===== config.mk =====
export PLATFORM = asap7
export DESIGN_NAME = wb_enc_frontend
export DESIGN_NICKNAME = d
export VERILOG_FILES = /design/src/rtl/wb_enc_frontend_pkg.sv /design/src/rtl/wb_enc_frontend_addr_decode.sv /design/src/rtl/wb_enc_frontend.sv
export SDC_FILE = /design/constraint.sdc
export NUM_CORES = 1
export LEC_CHECK = 0
export ABC_AREA = 1
export BUFFER_PORTS_ARGS = -buffer_cell BUFx3_ASAP7_75t_R
export CAP_MARGIN = 20
export CORE_ASPECT_RATIO = 0.5
export CORE_MARGIN = 1
export CORE_UTILIZATION = 36
export CORNER = BC
export DETAILED_ROUTE_END_ITERATION = 8
export PLACE_DENSITY = 0.62
export SLEW_MARGIN = 20
export SYNTH_ARGS = -nofsm -noshare
export SYNTH_HDL_FRONTEND = slang
export SYNTH_SLANG_ARGS = --single-unit

===== constraint.sdc =====
# times in ps, capacitances in fF
create_clock -name wb_clk_i -period 1100 [get_ports wb_clk_i]
set_clock_uncertainty 5 [all_clocks]
set_input_delay 220 -clock wb_clk_i [delete_from_list [all_inputs] [get_ports wb_clk_i]]
set_output_delay 220 -clock wb_clk_i [all_outputs]
set_load 1 [all_outputs]

===== src/rtl/wb_enc_frontend_pkg.sv =====
// Shared constants, types and field helpers for the Wishbone front-end of the LWE core.
package wb_enc_frontend_pkg;

  localparam logic [31:0] DEF_OPCODE_ADDR = 32'h3000_0000;
  localparam logic [31:0] DEF_STATUS_ADDR = 32'h3000_0004;
  localparam int unsigned DEF_DATA_WIDTH  = 128;
  localparam int unsigned DEF_ADDR_WIDTH  = 10;

  localparam int unsigned WB_DW = 32;
  localparam int unsigned SEL_W = 4;

  // Instruction word layout: {dst, src1, src0, opcode} packed from bit 0 upward
  localparam int unsigned OPCODE_W   = 2;
  localparam int unsigned OPCODE_LSB = 0;
  localparam int unsigned SRC0_LSB   = OPCODE_LSB + OPCODE_W;

  function automatic int unsigned src1_lsb(input int unsigned aw);
    return SRC0_LSB + aw;
  endfunction

  function automatic int unsigned dst_lsb(input int unsigned aw);
    return SRC0_LSB + 2 * aw;
  endfunction

  // Opcode encodings; the meaning is owned by the core, the front-end only forwards them
  localparam logic [OPCODE_W-1:0] OP_ENC = 2'd0;
  localparam logic [OPCODE_W-1:0] OP_DEC = 2'd1;
  localparam logic [OPCODE_W-1:0] OP_ADD = 2'd2;
  localparam logic [OPCODE_W-1:0] OP_MUL = 2'd3;

  typedef enum logic [1:0] {
    RGN_MEM      = 2'd0,
    RGN_OPC      = 2'd1,
    RGN_STAT     = 2'd2,
    RGN_UNMAPPED = 2'd3
  } region_e;

  localparam int unsigned STATE_W = 3;
  localparam logic [STATE_W-1:0] S_IDLE    = 3'd0;
  localparam logic [STATE_W-1:0] S_RD_WAIT = 3'd1;
  localparam logic [STATE_W-1:0] S_RD_CAP  = 3'd2;
  localparam logic [STATE_W-1:0] S_RMW_WR  = 3'd3;
  localparam logic [STATE_W-1:0] S_ISSUE   = 3'd4;
  localparam logic [STATE_W-1:0] S_ACK     = 3'd5;

endpackage


===== src/rtl/wb_enc_frontend_addr_decode.sv =====
// Combinational Wishbone address classifier and instruction-field extractor.
module wb_addr_decode
  import wb_enc_frontend_pkg::*;
#(
  parameter int unsigned ADDR_WIDTH  = DEF_ADDR_WIDTH,
  parameter logic [31:0] OPCODE_ADDR = DEF_OPCODE_ADDR,
  parameter logic [31:0] STATUS_ADDR = DEF_STATUS_ADDR
) (
  input  logic [WB_DW-1:0]      adr,
  input  logic [WB_DW-1:0]      dat,
  output region_e               region_c,
  output logic [ADDR_WIDTH-1:0] word_c,
  output logic [OPCODE_W-1:0]   opcode_c,
  output logic [ADDR_WIDTH-1:0] src0_c,
  output logic [ADDR_WIDTH-1:0] src1_c,
  output logic [ADDR_WIDTH-1:0] dst_c
);

  localparam int unsigned SRC1_LSB = src1_lsb(ADDR_WIDTH);
  localparam int unsigned DST_LSB  = dst_lsb(ADDR_WIDTH);

  assign word_c   = adr[ADDR_WIDTH-1:0];
  assign opcode_c = dat[OPCODE_LSB +: OPCODE_W];
  assign src0_c   = dat[SRC0_LSB +: ADDR_WIDTH];
  assign src1_c   = dat[SRC1_LSB +: ADDR_WIDTH];
  assign dst_c    = dat[DST_LSB +: ADDR_WIDTH];

  // Scratchpad window sits at the bottom of the address space
  always_comb begin
    region_c = RGN_UNMAPPED;
    if (adr[WB_DW-1:ADDR_WIDTH] == '0) begin
      region_c = RGN_MEM;
    end else if (adr == OPCODE_ADDR) begin
      region_c = RGN_OPC;
    end else if (adr == STATUS_ADDR) begin
      region_c = RGN_STAT;
    end
  end

endmodule


===== src/rtl/wb_enc_frontend.sv =====
// Wishbone slave front-end: scratchpad access with byte-merge, instruction issue and status readback.
module wb_enc_frontend
  import wb_enc_frontend_pkg::*;
#(
  parameter logic [31:0] OPCODE_ADDR = DEF_OPCODE_ADDR,
  parameter logic [31:0] STATUS_ADDR = DEF_STATUS_ADDR,
  parameter int unsigned DATA_WIDTH  = DEF_DATA_WIDTH,
  parameter int unsigned ADDR_WIDTH  = DEF_ADDR_WIDTH
) (
  input  logic                  wb_clk_i,
  input  logic                  wb_rst_i,
  input  logic                  wbs_stb_i,
  input  logic                  wbs_cyc_i,
  input  logic                  wbs_we_i,
  input  logic [SEL_W-1:0]      wbs_sel_i,
  input  logic [WB_DW-1:0]      wbs_dat_i,
  input  logic [WB_DW-1:0]      wbs_adr_i,
  output logic                  wbs_ack_o,
  output logic [WB_DW-1:0]      wbs_dat_o,
  output logic                  mem_en_o,
  output logic                  mem_we_o,
  output logic [ADDR_WIDTH-1:0] mem_addr_o,
  output logic [DATA_WIDTH-1:0] mem_wdata_o,
  input  logic [DATA_WIDTH-1:0] mem_rdata_i,
  input  logic                  core_busy_i,
  output logic                  instr_valid_o,
  input  logic                  instr_ready_i,
  output logic [OPCODE_W-1:0]   instr_opcode_o,
  output logic [ADDR_WIDTH-1:0] instr_src0_o,
  output logic [ADDR_WIDTH-1:0] instr_src1_o,
  output logic [ADDR_WIDTH-1:0] instr_dst_o
);

  region_e               region_c;
  logic [ADDR_WIDTH-1:0] word_c;
  logic [OPCODE_W-1:0]   opcode_c;
  logic [ADDR_WIDTH-1:0] src0_c;
  logic [ADDR_WIDTH-1:0] src1_c;
  logic [ADDR_WIDTH-1:0] dst_c;

  wb_addr_decode #(
    .ADDR_WIDTH  (ADDR_WIDTH),
    .OPCODE_ADDR (OPCODE_ADDR),
    .STATUS_ADDR (STATUS_ADDR)
  ) u_decode (
    .adr      (wbs_adr_i),
    .dat      (wbs_dat_i),
    .region_c (region_c),
    .word_c   (word_c),
    .opcode_c (opcode_c),
    .src0_c   (src0_c),
    .src1_c   (src1_c),
    .dst_c    (dst_c)
  );

  logic [STATE_W-1:0]    state_q,  state_d;
  logic                  ack_q,    ack_d;
  logic [WB_DW-1:0]      dat_q,    dat_d;
  logic                  mem_en_q, mem_en_d;
  logic                  mem_we_q, mem_we_d;
  logic [ADDR_WIDTH-1:0] mem_addr_q,  mem_addr_d;
  logic [DATA_WIDTH-1:0] mem_wdata_q, mem_wdata_d;
  logic                  valid_q,  valid_d;
  logic [OPCODE_W-1:0]   opcode_q, opcode_d;
  logic [ADDR_WIDTH-1:0] src0_q,   src0_d;
  logic [ADDR_WIDTH-1:0] src1_q,   src1_d;
  logic [ADDR_WIDTH-1:0] dst_q,    dst_d;
  logic [WB_DW-1:0]      wdat_q,   wdat_d;
  logic [SEL_W-1:0]      sel_q,    sel_d;
  logic                  rmw_q,    rmw_d;
  logic                  drop_q,   drop_d;

  logic                  req_c;
  logic                  ack_ok_c;
  logic [DATA_WIDTH-1:0] merged_c;

  assign req_c    = wbs_cyc_i & wbs_stb_i;
  // A master that let go of cyc at any point before the ack must not see one
  assign ack_ok_c = wbs_cyc_i & ~drop_q;

  // Byte-lane merge of the held write data into the word just read back
  always_comb begin
    merged_c = mem_rdata_i;
    for (int b = 0; b < int'(SEL_W); b++) begin
      if (sel_q[b]) merged_c[8*b +: 8] = wdat_q[8*b +: 8];
    end
  end

  // Next-state and next-output logic
  always_comb begin
    state_d     = state_q;
    ack_d       = 1'b0;
    dat_d       = '0;
    mem_en_d    = 1'b0;
    mem_we_d    = 1'b0;
    mem_addr_d  = mem_addr_q;
    mem_wdata_d = mem_wdata_q;
    valid_d     = valid_q;
    opcode_d    = opcode_q;
    src0_d      = src0_q;
    src1_d      = src1_q;
    dst_d       = dst_q;
    wdat_d      = wdat_q;
    sel_d       = sel_q;
    rmw_d       = rmw_q;
    drop_d      = drop_q | ~wbs_cyc_i;

    case (state_q)
      S_IDLE: begin
        drop_d = 1'b0;
        if (req_c) begin
          case (region_c)
            RGN_MEM: begin
              if (!core_busy_i) begin
                mem_addr_d = word_c;
                mem_en_d   = 1'b1;
                if (wbs_we_i && wbs_sel_i == {SEL_W{1'b1}}) begin
                  mem_we_d    = 1'b1;
                  mem_wdata_d = DATA_WIDTH'(wbs_dat_i);
                  ack_d       = 1'b1;
                  state_d     = S_ACK;
                end else begin
                  rmw_d   = wbs_we_i;
                  wdat_d  = wbs_dat_i;
                  sel_d   = wbs_sel_i;
                  state_d = S_RD_WAIT;
                end
              end
            end
            RGN_OPC: begin
              if (wbs_we_i) begin
                opcode_d = opcode_c;
                src0_d   = src0_c;
                src1_d   = src1_c;
                dst_d    = dst_c;
                valid_d  = 1'b1;
                state_d  = S_ISSUE;
              end else begin
                ack_d   = 1'b1;
                state_d = S_ACK;
              end
            end
            RGN_STAT: begin
              if (!wbs_we_i) dat_d = {30'd0, valid_q, core_busy_i};
              ack_d   = 1'b1;
              state_d = S_ACK;
            end
            default: begin
              ack_d   = 1'b1;
              state_d = S_ACK;
            end
          endcase
        end
      end
      S_RD_WAIT: begin
        state_d = S_RD_CAP;
      end
      S_RD_CAP: begin
        if (rmw_q) begin
          mem_en_d    = 1'b1;
          mem_we_d    = 1'b1;
          mem_wdata_d = merged_c;
          state_d     = S_RMW_WR;
        end else begin
          dat_d   = mem_rdata_i[WB_DW-1:0];
          ack_d   = ack_ok_c;
          state_d = S_ACK;
        end
      end
      S_RMW_WR: begin
        ack_d   = ack_ok_c;
        state_d = S_ACK;
      end
      S_ISSUE: begin
        if (instr_ready_i) begin
          valid_d = 1'b0;
          ack_d   = ack_ok_c;
          state_d = S_ACK;
        end
      end
      S_ACK: begin
        state_d = S_IDLE;
      end
      default: begin
        valid_d = 1'b0;
        state_d = S_IDLE;
      end
    endcase
  end

  // State and registered-output flops
  always_ff @(posedge wb_clk_i or posedge wb_rst_i) begin
    if (wb_rst_i) begin
      state_q     <= S_IDLE;
      ack_q       <= 1'b0;
      dat_q       <= '0;
      mem_en_q    <= 1'b0;
      mem_we_q    <= 1'b0;
      mem_addr_q  <= '0;
      mem_wdata_q <= '0;
      valid_q     <= 1'b0;
      opcode_q    <= '0;
      src0_q      <= '0;
      src1_q      <= '0;
      dst_q       <= '0;
      wdat_q      <= '0;
      sel_q       <= '0;
      rmw_q       <= 1'b0;
      drop_q      <= 1'b0;
    end else begin
      state_q     <= state_d;
      ack_q       <= ack_d;
      dat_q       <= dat_d;
      mem_en_q    <= mem_en_d;
      mem_we_q    <= mem_we_d;
      mem_addr_q  <= mem_addr_d;
      mem_wdata_q <= mem_wdata_d;
      valid_q     <= valid_d;
      opcode_q    <= opcode_d;
      src0_q      <= src0_d;
      src1_q      <= src1_d;
      dst_q       <= dst_d;
      wdat_q      <= wdat_d;
      sel_q       <= sel_d;
      rmw_q       <= rmw_d;
      drop_q      <= drop_d;
    end
  end

  assign wbs_ack_o      = ack_q;
  assign wbs_dat_o      = dat_q;
  assign mem_en_o       = mem_en_q;
  assign mem_we_o       = mem_we_q;
  assign mem_addr_o     = mem_addr_q;
  assign mem_wdata_o    = mem_wdata_q;
  assign instr_valid_o  = valid_q;
  assign instr_opcode_o = opcode_q;
  assign instr_src0_o   = src0_q;
  assign instr_src1_o   = src1_q;
  assign instr_dst_o    = dst_q;

endmodule


# After elaboration in Yosys (flattened, before gate mapping)
# Cells that the tools add are included.
# word_totals
register_bits	247
input_bits	203
out_inout_bits	206
elab_cells	103
# op_classes
n_eq_ne	19
mux	48
bitwise	8
reduce_logical	12
# ops
operator	count
128-bit two-way mux	5
128-bit case mux with 2 select lines	1
32-bit by 30-bit == test with 1-bit output (second input constant)	2
32-bit case mux with 2 select lines	1
32-bit two-way mux	1
8-bit two-way mux	4
22-bit logical NOT	1
1-bit two-way mux	19
3-bit two-way mux	5
3-bit case mux with 5 select lines	1
2-bit != test (second input constant)	6
2-bit two-way mux	5
5-bit AND reduction	2
4-bit AND reduction	2
3-bit by 2-bit == test with 1-bit output (second input constant)	2
3-bit == test (second input constant)	2
1-bit case mux with 2 select lines	3
3-bit case mux with 2 select lines	1
6-bit AND reduction	1
1-bit inverter	5
4-bit == test (second input constant)	1
2-bit by 1-bit != test with 1-bit output (second input constant)	2
1-bit case mux with 4 select lines	1
4-bit OR reduction	1
12 further kinds	13

# Logic depth before layout (Yosys ltp)
# Gate-level depths: netlist (run 1).
# logic_depth
ltp_word	8
mapped_depth	11
depth_no_buf	10

# By module
# Synthesis (run 1) repeated with hierarchy kept, for this count alone.
# unflattened
hier_cells	1534
area_unflattened_um2	230.787
# by_module_without_submodules
mod	n_inst	cells_each	area_per_inst_um2
wb_enc_frontend	1	1445	222.505
wb_addr_decode	1	89	8.281

# Worst setup path before layout (run 1)
# Ideal clock, no wire load.
# synth_timing
kind	input to register
start	input wbs_adr_i[30]
end	register mem_wdata_q[75], in the netlist mem_wdata_o[75]
t_arrival_ps	369.9
setup_slack_ps	710.2
cell_stages	10
cell_sequence	NOR2x1 > NAND2x1 > NOR2x1 > NAND2x2 > NOR3x1 > NAND3x1 > BUFx4f > BUFx4f > AOI21x1 > NOR2x1
# synth_between
elab_chain_cells	7
# synth_rtl
element	line_no	source
start: declaration	wb_enc_frontend.sv:17	input logic [WB_DW-1:0] wbs_adr_i,
32-bit by 30-bit == test with 1-bit output	wb_enc_frontend_addr_decode.sv:35	end else if (adr == STATUS_ADDR) begin
1-bit two-way mux	wb_enc_frontend_addr_decode.sv:35	
2-bit two-way mux	wb_enc_frontend_addr_decode.sv:33	end else if (adr == OPCODE_ADDR) begin
2-bit two-way mux *	wb_enc_frontend_addr_decode.sv:31	if (adr[WB_DW-1:ADDR_WIDTH] == '0) begin
2-bit logical NOT *	wb_enc_frontend.sv:112	case (region_c)
2-bit by 1-bit != test with 1-bit output (no line) *	n/a	
6-bit AND reduction (no line) *	n/a	
end signal: assignment	wb_enc_frontend.sv:217	mem_wdata_q <= mem_wdata_d;
end: declaration	wb_enc_frontend.sv:62	logic [DATA_WIDTH-1:0] mem_wdata_q, mem_wdata_d;
# Every way passes the cells marked *; elsewhere a longest branch is shown, timed or not.
# A chain may end at the register's enable or synchronous reset.

# Final worst setup path (run 1)
# layout_timing
start	input wbs_adr_i[30]
end	register mem_wdata_q[107], in the netlist mem_wdata_o[107]
# Same word-level chain as after synthesis.

==> impl_metrics.toml, run 1 <==
[timing]
rsz0062_at_grt = "no"
fin_setup_tns_ps = 0
hold_ws_ps = 34.4
finalHoldViolations = 0
max_freq_mhz = 1960
period_needed_ps = 509
period_share_pct = 46.3
slew_headroom_pct = 24.3
worstMarginPinSlew_ps = 242
setup_viol = 0
slew_violations = 0
final.setup.worst_slack_ps = 591

[logic_synthesis]
synth_fa_ha_area_share_pct = 0
synth_comb_area_leader = "simple AND/OR/NAND/NOR gates"
synth-xor-area-share_pct = 0
yosys_warnings = 1
mappedNetlistArea_um2 = 209
synth_compound_area_share_pct = 19.7
ys_ff_latch = 247
synth.avg_cell_area_um2 = 0.136
syn_inst = 1544
ys_seq_area_share_pct = 44.7
synth_cell_types = 27
synth_simple_gate_area_share_pct = 25.5

[setup_path]
cp.required_ps = 1141
r2r_slack_ps = 679
critPathCaptureType = "flop"
start_kind = "input pin"
r2r_end = "mem_wdata_o[37]"
path_common_cell = "NOR2x1"
crit_type = "in2reg"
crit_fanout = 78
crit_chain = "BUFx3 > NOR2x1 > NAND2x1 > NOR2x1 > NAND2x2 > NOR3x1 > NAND3x2 > BUFx3 > BUFx6f > AOI21x1 > NOR2x1"
r2r_start = "rmw_q"
ff2ff_path_depth = 7
path_buf_inv = 3
crit_slowest_cell = "BUFx6f"
max_stage_delay_ps = 53
arrival_ps = 551
path_delay_family = "buffers and inverters"

[route]
wl_per_cell_um = 2.33
top_layer = "M5"
routed_via_density = 6.66
vias = 15200
drt-m2-wl_um = 1780
drc_errors = 0
wl_um = 5330
drt_iter0_drc = 303
firstDrtPassIters = 3
wl_m3_um = 2780
wl_m4_um = 337
antenna_left = 0

[hold_path]
holdPathEnd = "wbs_dat_o[1]"
hold_path.startpoint = "instr_valid_o"
hold_depth = 1
min_path_type = "reg2reg"

[placed_design]
port-buffer-count = 408
place_ws_ps = 562
dp_hpwl_um = 3850
routabilityCongestion = 0.570

[floorplanning]
start_util_pct = 36.7
die_y_um = 19.1
num_rows = 62
core_area_um2 = 570
die_x_um = 36.1
io-pin-count = 409
dieArea_um2 = 688

[clock_tree]
cts_resized = 0
clk_pin_slew_ps = 14
cts_setup_buffers = 0
cts_tree = "built"
clockRootBuffer = "BUFx8"
cts_hold_buffers = 0
cts-buffers-inserted = 14
clk_latency_ps = 65
cts_sinks = 247
cts_max_level = 1
clk_path_buf_depth = 3

[final_layout]
drive_above_1_share_pct = 28.1
insertedDiodeCount = 0
fill_cells = 3055
synthToLayoutAreaGrowth_pct = 23.4
multiInputGateArea_um2 = 95.0
ff_latch_area_um2 = 93.6
nets = 2326

[global_routing]
track_usage_pct = 9.17
grt_max_degree = 160
grt_pass1_vias = 13900
grt_pass1_wl_um = 7980
gr-total-overflow = 0

[power]
p_leak_nw = 151
finalPower_w = 0.000670
peakVddDrop_uv = 1450
powerDensity_mw_per_mm2 = 2590

[job]
drv_cap = 0

[status]
outcome = "finished, final reports clean"
==> synthesized netlist by cell type <==
| master | count | share of area [%] |
|---|---|---|
| AOI21x1 | 262 | 15 |
| DFFASRHQNx1 | 247 | 45 |
| INVx1 | 231 | 4.8 |
| NOR2x1 | 190 | 7.9 |
| NAND2x1 | 150 | 6.3 |
| AND2x2 | 133 | 5.6 |
| AO21x1 | 112 | 4.7 |
| BUFx2 | 71 | 2.5 |
| AND3x1 | 38 | 1.6 |
| NAND3x1 | 37 | 2.8 |
| BUFx3 | 19 | 0.79 |
| BUFx12f | 11 | 1.4 |
| OAI21x1 | 8 | 0.45 |
| AND4x1 | 4 | 0.19 |
| NOR2x2 | 4 | 0.28 |
| BUFx4f | 3 | 0.17 |
| BUFx6f | 3 | 0.21 |
| INVx2 | 3 | 0.084 |
| NAND2x2 | 3 | 0.21 |
| NOR3x1 | 3 | 0.23 |
| OR4x1 | 3 | 0.15 |
| AND5x1 | 2 | 0.11 |
| BUFx4 | 2 | 0.097 |
| OR2x2 | 2 | 0.084 |
| AND2x4 | 1 | 0.070 |
| OR3x1 | 1 | 0.042 |
| TIEHIx1 | 1 | 0.021 |
==> worst max path at each step <==
stage,from,endpoint,cells after the start
6_report,wbs_adr_i[30],mem_wdata_o[107],11
5_1_grt,wbs_adr_i[30],mem_wdata_o[107],11
4_1_cts,wbs_adr_i[18],mem_wdata_o[105],11
3_5_place_dp,wbs_adr_i[18],mem_wdata_o[107],11
3_3_place_gp,wbs_adr_i[30],mem_wdata_o[105],11
2_1_floorplan,wb_rst_i,drop_q,1
==> where the power goes <==
group | internal (W) | total (W) | switching, W
Sequential | 0.000223 | 0.000228 | 0.00000553
Combinational | 0.0000859 | 0.000185 | 0.0000991
Clock | 0.000136 | 0.000257 | 0.000121
Total | 0.000445 | 0.000670 | 0.000225
==> cells by family after synthesis <==
group	after synthesis
buffers and inverters	343
flip-flops	247
AO/OA/AOI/OAI	382
other	1
AND/OR/NAND/NOR	571
==> cell type report <==
| cell class | count | share of cell area [%] |
|---|---|---|
| Clock buffer | 22 | 2.09 |
| Tie cell | 247 | 4.18 |
| Tap cell | 156 | 1.76 |
| Clock inverter | 1 | 0.0395 |
| Timing Repair Buffer | 426 | 14.9 |
| Multi-Input combinational cell | 953 | 36.8 |
| Inverter | 234 | 4.01 |
| Sequential cell | 247 | 36.2 |
==> cells in the final DEF (no fill, tap or decap), types with 2 or more instances in the layout <==
master         n
AND5x1         2
INVx1        229
OAI21x1        8
BUFx3        415
NOR2x1       190
NAND2x1      149
NAND2x2        4
AO21x1       112
OR4x1          3
AND4x1         4
BUFx6f         7
BUFx16f       16
NAND3x1       36
NOR2x2         4
NOR3x1         3
BUFx12         2
AND3x1        38
BUFx8          5
OR2x2          2
DFFASRHQNx1  247
AND2x2       133
AOI21x1      262
BUFx2          3
INVx2          3
TIEHIx1      247
==> through the flow <==
stage          utilization, %  cell area (um^2)  std cells
6_report                 45.3               258       2286
5_1_grt                  45.3               258       2286
4_1_cts                  45.1               257       2282
3_5_place_dp             44.1               252       2259
3_3_place_gp             44.1               252       2259
2_1_floorplan               -               220       1790
==> sequential cells by signal, summed over array words and instances (netlist names), 2 cells and up <==
name            flops
mem_addr_o         10
instr_dst_o        10
mem_wdata_o       128
sel_q               4
instr_opcode_o      2
wdat_q             32
wbs_dat_o          32
instr_src0_o       10
state_q             3
instr_src1_o       10
==> routing by layer <==
| layer | vias to the layer above | global-route usage (%) |
|---|---|---|
| M6 | 0 | 0 |
| M5 | 0 | 3.80 |
| M3 | 841 | 20.1 |
| M4 | 390 | 1.94 |
| M2 | 8317 | 18.8 |
| M1 | 5684 | - |
| M7 | - | 0 |
Power figures use the tool's default switching activity.
==> inputs of run 2 (changes only) <==
==> constraint.sdc (replaced) <==
# times in ps, capacitances in fF
create_clock -name wb_clk_i -period 475 [get_ports wb_clk_i]
set_clock_uncertainty 5 [all_clocks]
set_input_delay 95 -clock wb_clk_i [delete_from_list [all_inputs] [get_ports wb_clk_i]]
set_output_delay 95 -clock wb_clk_i [all_outputs]
set_load 1 [all_outputs]
==> run 2 against run 1 <==
Compared with the run above:
- final cell count grew 0.52%
- clock power grew 140%
- utilization is 0.18 points higher
- wire length up 0.34%
- sequential power up 130%
- highest routed layer unchanged
- count of clock-buffer cells in the layout fell by 1
- die area did not move
- largest power group unchanged
- critical path depth is 2 lower
- global-route usage rose by 0.085 points
==> impl_metrics.toml, run 2 (same netlist as run 1, synthesis figures left out) <==
[timing]
max_freq_mhz = 3110
slew_violations = 0
slew_headroom_pct = 27.0
fin_setup_tns_ps = 0
finalHoldViolations = 0
period_needed_ps = 321
rsz0062_at_grt = "no"
setup_viol = 0
final.setup.worst_slack_ps = 154
period_share_pct = 67.6
hold_ws_ps = 28.6
worstMarginPinSlew_ps = 233

[setup_path]
r2r_end = "mem_wdata_o[99]"
crit_type = "reg2reg"
ff2ff_path_depth = 9
critPathCaptureType = "flop"
cp-startpoint = "state_q[1]"
cp.required_ps = 517
start_kind = "flop"
critPathCapture = "mem_wdata_o[99]"
crit_fanout = 33
r2r_start = "state_q[1]"
arrival_ps = 364
r2r_slack_ps = 154

[hold_path]
min_path_type = "in2async"

[final_layout]
multiInputGateArea_um2 = 95.0
ff_latch_area_um2 = 93.6
nets = 2337
drive_above_1_share_pct = 28.5
layout_commonest_cell = "BUFx3"
insertedDiodeCount = 0
fill_cells = 3040
fin_cells = 2298
largest_reg_flops = 128
synthToLayoutAreaGrowth_pct = 23.9
final_cell_mix = "BUFx3, AOI21x1, DFFASRHQNx1, TIEHIx1, INVx1"

[floorplanning]
start_util_pct = 36.7
dieArea_um2 = 688
num_rows = 62
die_y_um = 19.1
die_x_um = 36.1
io-pin-count = 409
core_area_um2 = 570

[placed_design]
placed_cells = 2273
place_ws_ps = 111
dp_hpwl_um = 4000
routabilityCongestion = 0.554
port-buffer-count = 408

[clock_tree]
cts_tree = "built"
clockRootBuffer = "BUFx8"
clk_pin_slew_ps = 20
clk_path_buf_depth = 3
cts_hold_buffers = 0
cts_resized = 0
cts_setup_buffers = 0
cts_sinks = 247
cts-buffers-inserted = 14
cts_max_level = 1
clk_latency_ps = 65

[route]
drt_iter0_drc = 342
antenna_left = 0
vias = 15200
wl_um = 5350
wl_m3_um = 2780
firstDrtPassIters = 3
top_layer = "M5"
drt-m2-wl_um = 1800
routed_via_density = 6.61
drc_errors = 0
wl_m4_um = 339
wl_per_cell_um = 2.33

[global_routing]
grt_pass1_vias = 14100
gr-total-overflow = 0
grt_pass1_wl_um = 8060
grt_max_degree = 160
track_usage_pct = 9.25

[power]
powerDensity_mw_per_mm2 = 6010
peakVddDrop_uv = 2650
p_leak_nw = 152

[job]
drv_cap = 0

[status]
outcome = "finished, final reports clean"
==> run 2: cell count changes in the layout (fill, tap and decap cells not counted) <==
cell	before	now
BUFx16f	16	13
BUFx3	415	425
BUFx2	3	2
INVx4	1	3
BUFx24	0	1
BUFx6f	7	10
BUFx8	5	3
BUFx12	2	4
==> run 2: worst min-delay path by stage <==
stage | end | cells after the start | from
global route | wbs_dat_o[28] | 2 | mem_rdata_i[28]
CTS | wbs_dat_o[13] | 2 | mem_rdata_i[13]
floorplan | wbs_dat_o[1] | 1 | instr_valid_o
detailed placement | wbs_dat_o[1] | 1 | instr_valid_o
finish | mem_wdata_o[94] | 2 | wb_rst_i
global placement | wbs_dat_o[1] | 1 | instr_valid_o
==> run 2: area by class of cell <==
| class | count | share of cell area, % |
|---|---|---|
| Clock inverter | 3 | 0.0955 |
| Timing Repair Buffer | 437 | 15.2 |
| Sequential cell | 247 | 36.1 |
| Clock buffer | 21 | 2.10 |
| Tap cell | 156 | 1.75 |
| Inverter | 234 | 4.00 |
| Tie cell | 247 | 4.16 |
| Multi-Input combinational cell | 953 | 36.6 |
==> run 2: stage by stage <==
stage          cell area, um^2  util [%]  total power (W)
2_1_floorplan              220         -         0.000843
3_3_place_gp               253      44.4         0.000965
3_5_place_dp               253      44.4         0.000966
4_1_cts                    259      45.4          0.00157
5_1_grt                    259      45.5          0.00161
6_report                   259      45.5          0.00156
==> run 2: routing by layer <==
| metal | vias to the layer above | GRT usage, % |
|---|---|---|
| M1 | 5707 | - |
| M2 | 8263 | 19.1 |
| M3 | 827 | 20.3 |
| M4 | 401 | 1.82 |
| M5 | 0 | 3.76 |
| M6 | 0 | 0 |
| M7 | - | 0 |
==> run 2: worst max-delay path, cell delays in order (launching register included) <==
cell,delay [ps]
DFFASRHQNx1,50
INVx2,15
NAND2x2,11
NOR2x2,11
AND2x2,20
INVx4,14
NAND2x2,66
BUFx6f,43
AOI21x1,17
NOR2x1,10
==> run 2: power by group <==
part | internal, W | total, W | switching (W)
registers | 0.000514 | 0.000527 | 0.0000124
clock network | 0.000324 | 0.000608 | 0.000284
logic | 0.000193 | 0.000425 | 0.000231
==> inputs of run 3 (changes only) <==
--- a/config.mk
+++ b/config.mk
@@ -5,7 +5,7 @@
 export SDC_FILE = /design/constraint.sdc
 export NUM_CORES = 1
 export LEC_CHECK = 0
-export ABC_AREA = 1
+export ABC_AREA = 0
 export BUFFER_PORTS_ARGS = -buffer_cell BUFx3_ASAP7_75t_R
 export CAP_MARGIN = 20
 export CORE_ASPECT_RATIO = 0.5
@@ -13,7 +13,7 @@
 export CORE_UTILIZATION = 36
 export CORNER = BC
 export DETAILED_ROUTE_END_ITERATION = 8
-export PLACE_DENSITY = 0.62
+export PLACE_DENSITY = 0.63
 export SLEW_MARGIN = 20
 export SYNTH_ARGS = -nofsm -noshare
 export SYNTH_HDL_FRONTEND = slang
==> constraint.sdc (replaced) <==
# times in ps, capacitances in fF
create_clock -name wb_clk_i -period 320 [get_ports wb_clk_i]
set_clock_uncertainty 5 [all_clocks]
set_input_delay 64 -clock wb_clk_i [delete_from_list [all_inputs] [get_ports wb_clk_i]]
set_output_delay 64 -clock wb_clk_i [all_outputs]
set_load 1 [all_outputs]
==> run 3 against run 2 <==
Compared with the run above:
- combinational power rose to 3.8 times the previous value
- largest power group is now combinational logic
- highest routed layer is now M7
- cell area down 12%
- maximum frequency up 14%
- power up 140%
- sequential share of layout area up 5.1 points
- clock power up 43%
- via count down 6.3%
==> impl_metrics.toml, run 3 <==
[status]
outcome = "finished, final reports clean"

[logic_synthesis]
synth.most_common_cell = "INVx1"
syn_inst = 1239
synth_top_area_share_pct = 53.3
yosysTopAreaCell = "DFFASRHQNx1"
ys_ff_latch = 247
synth_common_cells = "INVx1, DFFASRHQNx1, AND2x2"
synth_cell_types = 27
synth.avg_cell_area_um2 = 0.142
mappedNetlistArea_um2 = 176
ys_seq_area_share_pct = 53.3
synthArstFlopShare_pct = 100
synth-main-ff-cell = "DFFASRHQNx1"
synthTopCellsByArea = "DFFASRHQNx1, INVx1, AO32x1"
yosys_warnings = 1

[setup_path]
arrival_ps = 331
max_stage_delay_ps = 60
r2r_end = "mem_wdata_o[114]"
critPathCaptureType = "flop"
r2r_start = "state_q[0]"
r2r_slack_ps = 39
crit_chain = "NAND2x1 > OR3x2 > BUFx24 > AND2x2 > AO32x1"
start_kind = "flop"
crit_type = "reg2reg"
crit_slowest_cell = "DFFASRHQNx1"
path_delay_family = "simple AND/OR/NAND/NOR gates"
crit_fanout = 62
path_buf_inv = 1
ff2ff_path_depth = 5
cp.required_ps = 370

[hold_path]
hold_path.startpoint = "mem_rdata_i[6]"
holdPathEnd = "wbs_dat_o[6]"
min_path_type = "in2reg"
hold_depth = 2

[timing]
period_needed_ps = 281
setup_viol = 0
hold_ws_ps = 4.71
max_freq_mhz = 3560
period_share_pct = 87.7
slew_violations = 0
slew_headroom_pct = 52.1
rsz0062_at_grt = "no"
finalHoldViolations = 0
worstMarginPinSlew_ps = 153
fin_setup_tns_ps = 0

[power]
p_leak_nw = 124
peakVddDrop_uv = 6180
finalPower_w = 0.00375
powerDensity_mw_per_mm2 = 16500

[floorplanning]
die_x_um = 33.3
core_area_um2 = 480
dieArea_um2 = 586
io-pin-count = 409
die_y_um = 17.6
start_util_pct = 36.6
num_rows = 57

[clock_tree]
clk_path_buf_depth = 3
clockRootBuffer = "BUFx8"
cts_sinks = 247
cts_resized = 0
cts_max_level = 1
clk_pin_slew_ps = 15
cts-buffers-inserted = 14
cts_tree = "built"
clk_latency_ps = 64

[route]
drc_errors = 0
firstDrtPassIters = 4
drt_iter0_drc = 401
wl_um = 5080
wl_per_cell_um = 2.56
vias = 14200
antenna_left = 0
routed_via_density = 7.17

[final_layout]
insertedDiodeCount = 0
largest_reg_flops = 128
nets = 2039
synthToLayoutAreaGrowth_pct = 29.4
final_cell_mix = "BUFx3, INVx1, DFFASRHQNx1, TIEHIx1, AND2x2"
layout_commonest_cell = "BUFx3"
drive_above_1_share_pct = 39.4
fill_cells = 2601

[global_routing]
grt_pass1_wl_um = 7430
grt_pass1_vias = 12900
grt_max_degree = 66
track_usage_pct = 10.0
gr-total-overflow = 0

[job]
drv_cap = 0

[placed_design]
port-buffer-count = 408
routabilityCongestion = 0.580
dp_hpwl_um = 3730
==> run 3: cell types whose count changed after synthesis, sizes merged, moves of 68 or more <==
cell   previous run  this run
NAND2           153        52
OA21              0        77
AOI21           262         4
AO32              0        96
OA211             0        68
NOR2            194         7
==> run 3: layer usage <==
layer	track usage [%]	wire [um]
M2	20.8	1630
M3	20.6	2470
M4	2.49	434
M5	5.41	543
M6	0	1
M7	0	2
==> run 3: layout make-up <==
cell class	instances	area, um^2	area share [%]
clock buffers	21	5.23	2.30
clock inverters	2	0.175	0.0769
inverters	267	11.7	5.16
well taps	143	4.17	1.83
flip-flops and latches	247	93.6	41.1
multi-input cells	616	62.2	27.3
tie cells	247	10.8	4.75
repair buffers	443	39.6	17.4
==> run 3: cells by family (layout without fill, tap and decap cells) <==
kind of cell,count (synthesis),in the layout,share of synthesized area [%]
other,1,247,0.0249
AOI/OAI and AO/OA,353,353,21.3
buffers and inverters,375,733,11.4
and+or+nand+nor,263,263,14.0
DFF,247,247,53.3
==> run 3: worst max path at each step <==
| stage | from | end | cells past startpoint |
|---|---|---|---|
| 6_report | state_q[0] | mem_wdata_o[114] | 5 |
| 5_1_grt | state_q[0] | mem_wdata_o[114] | 5 |
| 4_1_cts | state_q[2] | mem_wdata_o[6] | 6 |
| 3_5_place_dp | wbs_adr_i[21] | mem_wdata_o[99] | 7 |
| 3_3_place_gp | wbs_adr_i[21] | mem_wdata_o[127] | 7 |
| 2_1_floorplan | wb_rst_i | drop_q | 1 |
==> run 3: what timing repair did <==
item                                   CTS  global route
endpoints found under the hold margin    1             1
setup buffers                            0             0
hold buffers                             1             1
==> run 3: power by group <==
part | switching (W) | total, W | leakage (nW) | internal, W
combinational | 0.000728 | 0.00160 | 92.9 | 0.000870
clock | 0.000415 | 0.000871 | 5.24 | 0.000456
sequential | 0.0000820 | 0.00128 | 25.9 | 0.00120
total | 0.00123 | 0.00375 | 124 | 0.00253
==> run 3: per-stage QoR <==
stage               cells  utilization [%]  instance area (um^2)  setup WS (ps)
floorplan            1485                -                   187           20.4
global placement     1961             46.2                   222           33.3
detailed placement   1961             46.2                   222           32.3
global route         1986             47.4                   228           50.1
CTS                  1985             47.4                   227           64.4
finish               1986             47.4                   228           39.3
==> run 3: worst register-to-register path, stage delays in order (launching register included) <==
cell,delay [ps]
DFFASRHQNx1,60
NAND2x1,22
OR3x2,52
BUFx24,42
AND2x2,70
AO32x1,22
